--- config.mk ---
export PLATFORM = ihp-sg13g2
export DESIGN_NAME = nec_ir_tx
export DESIGN_NICKNAME = d
export VERILOG_FILES = /design/src/rtl/ir_pkg.sv /design/src/rtl/ir_carrier_gen.sv /design/src/rtl/nec_ir_tx.sv
export SDC_FILE = /design/constraint.sdc
export NUM_CORES = 1
export LEC_CHECK = 0
export ABC_AREA = 0
export BUFFER_PORTS_ARGS = -buffer_cell sg13g2_buf_2
export CORE_MARGIN = 18
export CORE_UTILIZATION = 59
export DETAILED_ROUTE_END_ITERATION = 8
export PLACE_DENSITY = 0.8
export SLEW_MARGIN = 20
export SYNTH_ARGS = -nofsm -noshare
export SYNTH_HDL_FRONTEND = slang
export SYNTH_HIERARCHICAL = 1
export SYNTH_SLANG_ARGS = --single-unit
--- constraint.sdc ---
create_clock -name CLK -period 5.45 [get_ports CLK]
set_clock_uncertainty 0.1 [all_clocks]
set_input_delay 1.09 -clock CLK [delete_from_list [all_inputs] [get_ports CLK]]
set_output_delay 1.09 -clock CLK [all_outputs]
set_load 0.005 [all_outputs]
--- src/rtl/ir_pkg.sv ---
// Shared types and NEC timing constants for the IR transmitter.
// The repeat-code states exist only when NEC_REPEAT_EN is defined.
package ir_pkg;

    typedef enum logic [3:0] {
        IDLE,
        LEAD_MARK,
        LEAD_SPACE,
        BIT_MARK,
        BIT_SPACE,
        STOP_MARK,
        GAP
`ifdef NEC_REPEAT_EN
        , RPT_MARK
        , RPT_SPACE
        , RPT_STOP
`endif
    } ir_state_e;

    localparam int LEAD_MARK_U  = 16;
    localparam int LEAD_SPACE_U = 8;
    localparam int BIT_U        = 1;
    localparam int ONE_SPACE_U  = 3;
    localparam int RPT_SPACE_U  = 4;
    localparam int SLOT_U       = 192;
    localparam int FRAME_BITS   = 32;

    function automatic logic is_mark(input ir_state_e s);
        logic m;
        m = (s == LEAD_MARK) || (s == BIT_MARK) || (s == STOP_MARK);
`ifdef NEC_REPEAT_EN
        m = m || (s == RPT_MARK) || (s == RPT_STOP);
`endif
        return m;
    endfunction

endpackage

--- src/rtl/ir_carrier_gen.sv ---
// Free-running carrier counter; restart lands it on 0 for the first cycle
// of a mark so every mark opens with the carrier high.
module ir_carrier_gen #(
    parameter int CARRIER_CYC = 1316,
    parameter int CARRIER_HI  = 439
) (
    input  logic clk,
    input  logic rst,
    input  logic restart,
    input  logic gate,
    output logic ir_o
);

    localparam int CW = $clog2(CARRIER_CYC);

    logic [CW-1:0] cnt_q, cnt_d;

    always_comb begin
        cnt_d = cnt_q + 1'b1;
        if (restart || (cnt_q == CW'(CARRIER_CYC - 1))) begin
            cnt_d = '0;
        end
    end

    always_ff @(posedge clk or posedge rst) begin
        if (rst) begin
            cnt_q <= '0;
        end else begin
            cnt_q <= cnt_d;
        end
    end

    assign ir_o = gate && (cnt_q < CW'(CARRIER_HI));

endmodule

--- src/rtl/nec_ir_tx.sv ---
// NEC IR frame transmitter: lead, 32 LSB-first data bits, stop, gap to a
// 192-unit slot. Define NEC_REPEAT_EN to send repeat codes while Start is held.
//   state      | meaning
//   IDLE       | waiting for Start
//   LEAD_MARK  | 16-unit lead burst
//   LEAD_SPACE | 8-unit lead space
//   BIT_MARK   | 1-unit burst before each data bit
//   BIT_SPACE  | 1 unit (0) or 3 units (1)
//   STOP_MARK  | closing 1-unit burst
//   GAP        | silence until slot unit 192
//   RPT_*      | repeat code: 16-unit mark, 4-unit space, 1-unit stop
module nec_ir_tx
    import ir_pkg::*;
#(
    parameter int UNIT_CYC    = 28125,
    parameter int CARRIER_CYC = 1316,
    parameter int CARRIER_HI  = 439
) (
    input  logic       CLK,
    input  logic       RST,
    input  logic       Start,
    input  logic [7:0] Addr,
    input  logic [7:0] Cmd,
    output logic       Busy,
    output logic       Done,
    output logic       IR_O
);

    localparam int UW = (UNIT_CYC > 1) ? $clog2(UNIT_CYC) : 1;
    localparam logic [UW-1:0] UNIT_LAST = UW'(UNIT_CYC - 1);

    ir_state_e     state_q, state_d;
    logic [UW-1:0] cyc_q, cyc_d;
    logic [4:0]    dur_q, dur_d;
    logic [7:0]    slot_q, slot_d;
    logic [5:0]    bit_q, bit_d;
    logic [31:0]   shift_q, shift_d;
    logic          unit_end, step, done, restart, mark;

    always_comb begin
        state_d  = state_q;
        cyc_d    = cyc_q;
        dur_d    = dur_q;
        slot_d   = slot_q;
        bit_d    = bit_q;
        shift_d  = shift_q;
        done     = 1'b0;
        unit_end = (cyc_q == UNIT_LAST);
        step     = unit_end && (dur_q == '0);

        if (state_q == IDLE) begin
            cyc_d  = '0;
            slot_d = '0;
            bit_d  = '0;
            if (Start) begin
                shift_d = {~Cmd, Cmd, ~Addr, Addr};
                state_d = LEAD_MARK;
                dur_d   = 5'(LEAD_MARK_U - 1);
            end
        end else begin
            cyc_d = unit_end ? '0 : cyc_q + 1'b1;
            // dur counts remaining units of the current state down to 0
            if (unit_end) begin
                slot_d = slot_q + 1'b1;
                if (dur_q != '0) dur_d = dur_q - 1'b1;
            end
            case (state_q)
                LEAD_MARK: if (step) begin
                    state_d = LEAD_SPACE;
                    dur_d   = 5'(LEAD_SPACE_U - 1);
                end
                LEAD_SPACE: if (step) begin
                    state_d = BIT_MARK;
                    dur_d   = 5'(BIT_U - 1);
                end
                BIT_MARK: if (step) begin
                    state_d = BIT_SPACE;
                    dur_d   = shift_q[0] ? 5'(ONE_SPACE_U - 1) : 5'(BIT_U - 1);
                end
                BIT_SPACE: if (step) begin
                    shift_d = shift_q >> 1;
                    bit_d   = bit_q + 1'b1;
                    dur_d   = 5'(BIT_U - 1);
                    state_d = (bit_q == 6'(FRAME_BITS - 1)) ? STOP_MARK : BIT_MARK;
                end
                STOP_MARK: if (step) state_d = GAP;
                GAP: if (unit_end && (slot_q == 8'(SLOT_U - 1))) begin
                    done   = 1'b1;
                    cyc_d  = '0;
                    slot_d = '0;
`ifdef NEC_REPEAT_EN
                    if (Start) begin
                        state_d = RPT_MARK;
                        dur_d   = 5'(LEAD_MARK_U - 1);
                    end else begin
                        state_d = IDLE;
                    end
`else
                    state_d = IDLE;
`endif
                end
`ifdef NEC_REPEAT_EN
                RPT_MARK: if (step) begin
                    state_d = RPT_SPACE;
                    dur_d   = 5'(RPT_SPACE_U - 1);
                end
                RPT_SPACE: if (step) begin
                    state_d = RPT_STOP;
                    dur_d   = 5'(BIT_U - 1);
                end
                RPT_STOP: if (step) state_d = GAP;
`endif
                default: state_d = IDLE;
            endcase
        end
    end

    always_ff @(posedge CLK or posedge RST) begin
        if (RST) begin
            state_q <= IDLE;
            cyc_q   <= '0;
            dur_q   <= '0;
            slot_q  <= '0;
            bit_q   <= '0;
            shift_q <= '0;
        end else begin
            state_q <= state_d;
            cyc_q   <= cyc_d;
            dur_q   <= dur_d;
            slot_q  <= slot_d;
            bit_q   <= bit_d;
            shift_q <= shift_d;
        end
    end

    // Marks are never adjacent, so a change into a mark state is a mark start.
    assign restart = is_mark(state_d) && (state_d != state_q);
    assign mark    = is_mark(state_q);
    assign Busy    = (state_q != IDLE);
    assign Done    = done;

    ir_carrier_gen #(
        .CARRIER_CYC(CARRIER_CYC),
        .CARRIER_HI (CARRIER_HI)
    ) u_carrier (
        .clk    (CLK),
        .rst    (RST),
        .restart(restart),
        .gate   (mark),
        .ir_o   (IR_O)
    );

endmodule

Yosys cells after proc, flatten, opt, wreduce, memory -nomap -nowiden
Cells that the tools add are included.

cells by class
  divide/modulo/power cells = 0
  order comparisons = 1
  bitwise logic cells = 2
  reduce and logical (&&, ||, !) cells = 18
  add/subtract/negate cells = 5
  shift-type cells = 0
  equal/unequal tests = 15
  multipliers = 0
  mux-type cells = 38

operators with widths
  operator                                              number
  two-way mux 32 bit                                    4
  two-way mux 15 bit                                    4
  two-way mux 5 bit                                     7
  two-way mux 4 bit                                     8
  two-way mux 8 bit                                     4
  one-hot mux 4 bit (6 select lines)                    1
  two-way mux 6 bit                                     3
  == test 4 x 3 -> 1 bit (second input constant)        4
  inverter 8 bit                                        2
  adder 15 x 1 -> 15 bit (second input constant)        1
  == test 15 bit (second input constant)                1
  one-hot mux 5 bit (3 select lines)                    1
  == test 4 x 2 -> 1 bit (second input constant)        3
  adder 11 x 1 -> 11 bit (second input constant)        1
  == test 11 bit (second input constant)                1
  < comparator 11 x 9 -> 1 bit (second input constant)  1
  two-way mux 11 bit                                    1
  adder 8 x 1 -> 8 bit (second input constant)          1
  == test 4 x 1 -> 1 bit (second input constant)        2
  == test 8 bit (second input constant)                 1
  adder 6 x 1 -> 6 bit (second input constant)          1
  == test 6 x 5 -> 1 bit (second input constant)        1
  logical NOT 5 bit                                     1
  logical OR 1 bit                                      5
  other kinds (14)                                      20

storage, ports and cells
  memories = 0
  logic and storage cells = 86
  input bits = 19
  output and inout bits = 3
  ROM bits = 0
  register bits = 81
  bits in latches = 0
  RAM bits = 0

Depth between registers and ports, before layout
Gate-level depths: netlist (run 1).

  depth in word-level cells = 11
  mapped depth = 10
  mapped depth without buffers = 7

Cells and area by module
The synthesis (run 1) kept the hierarchy.

by module, submodules not included
  module          sequential area each (um^2)  cells each  area each (um^2)  instances
  nec_ir_tx       3380.2                       374         6315.7            1
  ir_carrier_gen  538.9                        60          1028.8            1

Worst setup path after synthesis (run 1)
No wires, ideal clock.

  kind = reg2out
  from = register cyc_q[8]
  to = output Done
  path buffers = 2
  required time = 4260 ps
  setup slack = 3249 ps
  arrival time = 1011 ps
  stages on the path, launching flop included = 7
  cells stage by stage = dfrbpq_1 -> and3_2 -> nand4_1 -> buf_1 -> or3_1 -> buf_1 -> nor4_1

on the way
  cells in the longest elaborated chain, start to end = 5

RTL lines
  item                    line              source
  start, declared         nec_ir_tx.sv:33   logic [UW-1:0] cyc_q, cyc_d;
  start signal, assigned  nec_ir_tx.sv:128  cyc_q <= cyc_d;
  == test 15 bit          nec_ir_tx.sv:48   unit_end = (cyc_q == UNIT_LAST);
  logical AND 1 bit       nec_ir_tx.sv:87   GAP: if (unit_end && (slot_q == 8'(SLOT_U - 1))) begin
  two-way mux 1 bit       nec_ir_tx.sv:87
  two-way mux 1 bit       nec_ir_tx.sv:67   case (state_q)
  two-way mux 1 bit       nec_ir_tx.sv:51   if (state_q == IDLE) begin
  end, declared           nec_ir_tx.sv:25   output logic Done,

Every way passes these cells.

Final worst setup path (run 1)
Same ends and word-level chain as after synthesis.

==> results by group, run 1 <==
Run status
  – Status: finished with violations
  – Failing checks: max-fanout violations

Floorplanning
  – Total I/O pin count: 22
  – # rows: 29
  – Die width: ~150 um
  – Die area: 0.02178 mm^2
  – TAP cells: 0
  – Initial Util: 60.43%
  – Die Y: 147.6 um
  – Core area: 0.01215 mm^2

Worst setup path
  – Crit Path Max Fanout: 8
  – Arrival @ worst endpoint: 1.44 ns
  – CP required: 4.26 ns
  – Setup Crit Path Kind: flip-flop to output pin
  – Crit end category: output pin
  – CP Launch Type: flip-flop

Job
  – Max Cap Viol: 0

Global routing
  – Number of global-route vias before repair: 3213
  – Gr ovfl total: 0
  – Gr usage total: 7.649%
  – GR peak layer: Metal2
  – Metal3 usage: around 11%
  – First-pass GRT wire length: 19170 um
  – Grt Metal2 use: 20.45%
  – Initial antenna violation count: 0
  – Largest net degree at the start of global routing: 17
  – GR Metal4 Demand/Resource: 0.04269%

CTS
  – CTS Root Buffer Type: buf_4
  – Num CTS Buffers: 17
  – H-tree Lvls: 4
  – Hold-fix buffers at CTS: 0
  – Latest clock arrival within the worst-skew pair: 0.33 ns
  – CTS Buffer Depth: 2
  – Worst-path clk slew: 0.03 ns
  – Post-CTS Setup Inserts: 0
  – Post_cts resized: 0
  – Clock sinks: 80
  – CTS tree: done

Detailed routing
  – Post-route ant nets: 0
  – Wirelength, routed: 11420 um
  – Metal4 WL: approximately 420 um
  – Residual DRC: 0
  – Total number of vias: 3222
  – DR vias/cell: ~6.6
  – Initial DRC count: 234
  – WL Metal2: 6032 um
  – Detail-routed net length per standard cell: 23.54 um
  – Pre-antenna DRT Iters: 6
  – Metal3 routed WL: 4956 um

Finish
  – Share of post-route cells with drive strength above 1: under 10%
  – Most frequent cells in the layout: dfrbpq_1 (80), nor2_1 (70), inv_1 (42)
  – Syn-to-layout area delta: 8.893%
  – Commonest non-fill, non-tap cell in the layout: dfrbpq_1
  – Net count, final: 506
  – Number of diodes: 0

Min path
  – Min-delay worst type: flip-flop to flip-flop

Pwr
  – Max VDD drop: 1.231 mV
  – Static leakage: 306.6 nW
  – Pwr Density: ~140 mW/mm^2

Timing
  – Setup TNS: 0 ns
  – Final hold vios: 0
  – Fmax: 380.7 MHz
  – Post-layout minimum cycle time: 2.626 ns
  – Unrepaired setup endpoints after global routing: false
  – Final setup fails: 0
  – Worst Hold Slack: 0.1946 ns
  – Max-fanout violation count: 1
  – Final Cycle Share: between 40% and 50%
  – Final Max Tran Viols: 0
  – Worst Max-Slew Pin Slew: 0.4740 ns
  – Slew headroom: 81.10%

Logic synthesis
  – Sequential fraction of the synthesis area: 53.36%
  – Cell count after synthesis: 434
  – Syn Nets: 453
  – Syn_area_per_cell: ~17 um^2
  – Synth Cell Area: between 0.007 and 0.008 mm^2
  – YS warnings: 4
  – FF+latch count, synth: 80
  – Post-synth cell types: 31

Placed design
  – HPWL after detailed placement: 8600 um
  – Port Buffers: 21
  – GP Congestion: 0.4804
[final timing paths]
kind                           from                 end  slack [ns]  cells after the start
max                        cyc_q[8]                Done        2.82                      5
min in group asynchronous       RST  u_carrier/cnt_q[3]        0.99                      2
max in group asynchronous       RST            cyc_q[8]        3.54                      5
min reg2reg                dur_q[4]            dur_q[4]        0.19                      2
max reg2reg                cyc_q[8]         shift_q[14]        3.36                      9
min                        dur_q[4]            dur_q[4]        0.19                      2
[sequential cells by signal, summed over array words and instances (netlist names)]
name / flops
slot_q: 8
u_carrier/cnt_q: 11
state_q: 3
shift_q: 32
cyc_q: 15
dur_q: 5
bit_q: 6
[kinds of logic (layout without fill, tap and decap cells)]
group | after synthesis | after routing | synth area share [%]
DFF | 80 | 80 | 53.36
buffers and inverters | 62 | 113 | 5.410
and+or+nand+nor | 175 | 175 | 20.88
muxes | 3 | 3 | 0.7411
xor gates and xnor gates | 30 | 30 | 5.929
AOI/OAI and AO/OA | 84 | 84 | 13.68
[power by group]
part | total, mW | switching [mW] | internal (mW)
sequential | 0.760 | 0 | 0.760
combinational | 0.0154 | 0.0102 | 0.00515
clock | 0.370 | 0.148 | 0.221
total | 1.14 | 0.159 | 0.986
[cell usage after synthesis]
| master | number | area share, % |
|---|---|---|
| or3_1 | 5 | 0.86 |
| buf_8 | 1 | 0.32 |
| nor3_2 | 2 | 0.44 |
| nor4_2 | 1 | 0.30 |
| nor2b_1 | 3 | 0.37 |
| and3_1 | 1 | 0.17 |
| a21o_1 | 25 | 4.3 |
| xnor2_1 | 15 | 3.0 |
| nor2_1 | 70 | 6.9 |
| nand2_1 | 21 | 2.1 |
| or4_1 | 2 | 0.40 |
| xor2_1 | 15 | 3.0 |
| buf_2 | 4 | 0.49 |
| a22oi_1 | 6 | 0.89 |
| and3_2 | 1 | 0.17 |
| a221oi_1 | 26 | 5.1 |
| and4_1 | 1 | 0.20 |
| nand4_1 | 8 | 1.2 |
| dfrbpq_1 | 80 | 53 |
| inv_1 | 42 | 3.1 |
| nand2b_1 | 8 | 0.99 |
| mux2_1 | 3 | 0.74 |
| nor3_1 | 13 | 1.6 |
| nor4_1 | 9 | 1.3 |
| nand3_1 | 12 | 1.5 |
| buf_1 | 15 | 1.5 |
| a21oi_1 | 11 | 1.4 |
| or2_1 | 2 | 0.25 |
| and2_1 | 13 | 1.6 |
| nand3b_1 | 3 | 0.52 |
| o21ai_1 | 16 | 2.0 |
[critical path, stage by stage, from the launching register on]
cell and delay, ns:
dfrbpq_1 0.23, and3_2 0.19, nand4_1 0.12, or3_1 0.27, nor4_1 0.18, buf_2 0.12
[per-layer routing]
layer   share of wire [%]  vias to the layer above
Metal4                3.7                        2
Metal1                  -                     1662
Metal5              0.079                        -
Metal3                 43                       82
Metal2                 53                     1476
[final cells by class]
| class | count | area, um^2 |
|---|---|---|
| clock buffer | 17 | 391.9 |
| fill | 569 | 4157 |
| inverter | 42 | 228.6 |
| multi-input combinational | 292 | 3028 |
| sequential | 80 | 3919 |
| timing repair buffer | 54 | 430.0 |
[stage by stage]
step / power [mW] / area (um^2) / worst slack [ns] / util, % / instances
2_1_floorplan: 0.7748 / 7345 / 2.848 / - / 434
3_3_place_gp: 0.7821 / 7606 / 3.215 / 62.58 / 468
3_5_place_dp: 0.7826 / 7606 / 3.170 / 62.58 / 468
4_1_cts: 1.151 / 7998 / 2.806 / 65.80 / 485
5_1_grt: 1.177 / 7998 / 2.682 / 65.80 / 485
6_report: 1.145 / 7998 / 2.824 / 65.80 / 485
(Power assumes the default switching activity.)
==> run 2, diff against run 1 <==
==> constraint.sdc (replaced) <==
create_clock -name CLK -period 2.5 [get_ports CLK]
set_clock_uncertainty 0.1 [all_clocks]
set_input_delay 0.5 -clock CLK [delete_from_list [all_inputs] [get_ports CLK]]
set_output_delay 0.5 -clock CLK [all_outputs]
set_load 0.005 [all_outputs]
==> results by group, run 2 (synthesized netlist as in run 1, its figures left out) <==
Finish
  – Registers with the most flip-flops: shift_q: 32 flops, cyc_q: 15 flops, u_carrier/cnt_q: 11 flops
  – Number of diodes: 0 (unchanged)
  – Most flops, register: shift_q
  – Final non-filler cell total: 492 (+1.4%)
  – Net count, final: 513 (+1.4%)
  – Commonest non-fill, non-tap cell in the layout: dfrbpq_1
  – Most frequent cells in the layout: dfrbpq_1 (80), nor2_1 (70), inv_1 (42)
  – Max reg flops: 32 (unchanged)
  – Fillcell total: 586 (+3.0%)
  – Reg area: 0.003919 mm^2 (unchanged)
  – Share of post-route cells with drive strength above 1: 8.740% (+0.080 points)
  – Syn-to-layout area delta: 9.610%
  – Footprint of the multi-input gates: 0.003028 mm^2 (unchanged)

Worst setup path
  – CP max stage delay: 0.34 ns (+0.07 ns)
  – Delay-heaviest family, CP: simple AND/OR/NAND/NOR gates
  – Setup Crit Path Kind: flip-flop to output pin
  – CP required: 1.90 ns (-2.36 ns)
  – Worst Path Buf+Inv: 1 (unchanged)
  – Crit Path Max Fanout: 8 (unchanged)
  – Crit-path cells: and3_2 > nand4_1 > or3_1 > nor4_1 > buf_2
  – Crit end category: output pin
  – Arrival @ worst endpoint: 1.69 ns (+0.25 ns)
  – Cell with the largest stage delay on the worst path: nand4_1
  – CP Launch Type: flip-flop

Floorplanning
  – Total I/O pin count: 22 (unchanged)
  – Die width: 147.6 um (unchanged)
  – Initial Util: 60.43% (unchanged)
  – Die area: 0.02178 mm^2 (unchanged)
  – Die Y: 147.6 um (unchanged)
  – # rows: 29 (unchanged)
  – Core area: 0.01215 mm^2 (unchanged)
  – TAP cells: 0 (unchanged)

Pwr
  – Static leakage: 299.1 nW (-2.4%)
  – Switching Fraction: 13.54% (-0.32 points)
  – Part of the power in the clock network: 32.0% (-0.3 points)
  – Sequential power share: 66.6% (+0.2 points)
  – Max VDD drop: 3.117 mV (+150%)
  – Cell-internal power: 2.149 mW (+120%)
  – Pwr Density: 308.8 mW/mm^2 (+120%)
  – NetSw: 0.3367 mW (+110%)
  – Combinational power share: 1.3% (about the same)

Detailed routing
  – Total number of vias: 3156 (-2.0%)
  – Post-route ant nets: 0 (unchanged)
  – DR vias/cell: 6.415 (-3.4%)
  – Detail-routed net length per standard cell: 22.80 um (-3.2%)
  – Wirelength, routed: 11220 um (-1.8%)
  – Residual DRC: 0 (unchanged)
  – Pre-antenna DRT Iters: 4 (-2)
  – Initial DRC count: 145 (-38%)

CTS
  – Latest clock arrival within the worst-skew pair: 0.33 ns (about the same)
  – Num CTS Buffers: 17 (unchanged)
  – Worst-path clk slew: 0.03 ns (about the same)
  – CTS Root Buffer Type: buf_4
  – Post-CTS Setup Inserts: 0 (unchanged)
  – CTS Buffer Depth: 2 (unchanged)
  – CTS tree: done
  – Post_cts resized: 0 (unchanged)
  – H-tree Lvls: 4 (unchanged)
  – Hold-fix buffers at CTS: 0 (unchanged)
  – Clock sinks: 80 (unchanged)

Timing
  – Final Max Tran Viols: 0 (unchanged)
  – Unrepaired setup endpoints after global routing: false
  – Worst Hold Slack: 0.1872 ns (-0.007439 ns)
  – Final hold vios: 0 (unchanged)
  – Post-layout minimum cycle time: 2.287 ns
  – Fmax: roughly 440 MHz
  – Final setup fails: 0 (unchanged)
  – Final Cycle Share: about nine tenths
  – Max-fanout violation count: 1 (unchanged)
  – Slew headroom: 80.47% (-0.63 points)
  – Worst Max-Slew Pin Slew: 0.4898 ns (+0.01576 ns)
  – Setup TNS: 0 ns (unchanged)

Global routing
  – Number of global-route vias before repair: 3355 (+4.4%)
  – First-pass GRT wire length: 19130 um (-0.19%)
  – Largest net degree at the start of global routing: 17 (unchanged)
  – Initial antenna violation count: 0 (unchanged)
  – Gr usage total: 7.575% (-0.074 points)
  – Gr ovfl total: 0 (unchanged)

Placed design
  – Port Buffers: 21 (unchanged)
  – GP Congestion: 0.4807 (about the same)
  – Cell Count Post-Placement: 475 (+1.5%)
  – HPWL after detailed placement: 8434 um (-1.9%)

Run status
  – Failing checks: max-fanout violations
  – Status: finished with violations

Job
  – Max Cap Viol: 0 (unchanged)

Min path
  – Min-delay worst type: flip-flop to flip-flop
run 2: cell types whose count changed in the layout (fill, tap and decap cells not counted), sizes merged:
cell / before / now
buf: 71 / 78
run 2: final cells by class:
class,instances,area share [%]
Inverter,42,2.840
Clock buffer,17,4.868
Sequential cell,80,48.68
Multi-Input combinational cell,292,37.62
Timing Repair Buffer,61,5.995
run 2: path summary, 6_finish.rpt:
check / from / end / slack [ns] / cells after the start
max: cyc_q[8] / Done / 0.21 / 5
min: dur_q[4] / dur_q[4] / 0.19 / 2
max reg2reg: cyc_q[8] / shift_q[27] / 0.50 / 9
min reg2reg: dur_q[4] / dur_q[4] / 0.19 / 2
max in group asynchronous: RST / shift_q[30] / 1.35 / 4
min in group asynchronous: RST / u_carrier/cnt_q[5] / 0.34 / 2
run 2: metrics by stage:
| step | util (%) | power [mW] | worst slack [ns] | cell area (um^2) |
|---|---|---|---|---|
| 2_1_floorplan | - | 1.689 | 0.4878 | 7345 |
| 3_3_place_gp | 63.01 | 1.705 | 0.5458 | 7659 |
| 3_5_place_dp | 63.01 | 1.706 | 0.4993 | 7659 |
| 4_1_cts | 66.23 | 2.504 | 0.1628 | 8050 |
| 5_1_grt | 66.23 | 2.559 | 0.02102 | 8050 |
| 6_report | 66.23 | 2.486 | 0.2128 | 8050 |
run 2: power groups by stage:
stage	combinational, mW	clock (mW)	sequential, mW
floorplan	0.0142	0	1.67
global placement	0.0329	0	1.67
detailed placement	0.0342	0	1.67
CTS	0.0342	0.815	1.66
global route	0.0371	0.868	1.65
finish	0.0335	0.796	1.66
run 2: metal layers:
| layer | GRT usage (%) | routed length [um] | part of all wire [%] | up-vias |
|---|---|---|---|---|
| Metal5 | 0 | 16 | 0.14 | - |
| Metal4 | 0.04269 | 393 | 3.5 | 2 |
| Metal3 | 11.57 | 4800 | 43 | 77 |
| Metal2 | 19.68 | 6005 | 54 | 1402 |
| Metal1 | - | - | - | 1675 |
run 2: worst register-to-register path: stages, from the launching register on:
cell and delay, ns:
dfrbpq_1 0.22, and3_2 0.19, nand4_1 0.34, buf_1 0.16
nor3_2 0.11, buf_1 0.19, buf_1 0.18, buf_1 0.19
a21o_1 0.14, a21o_1 0.07
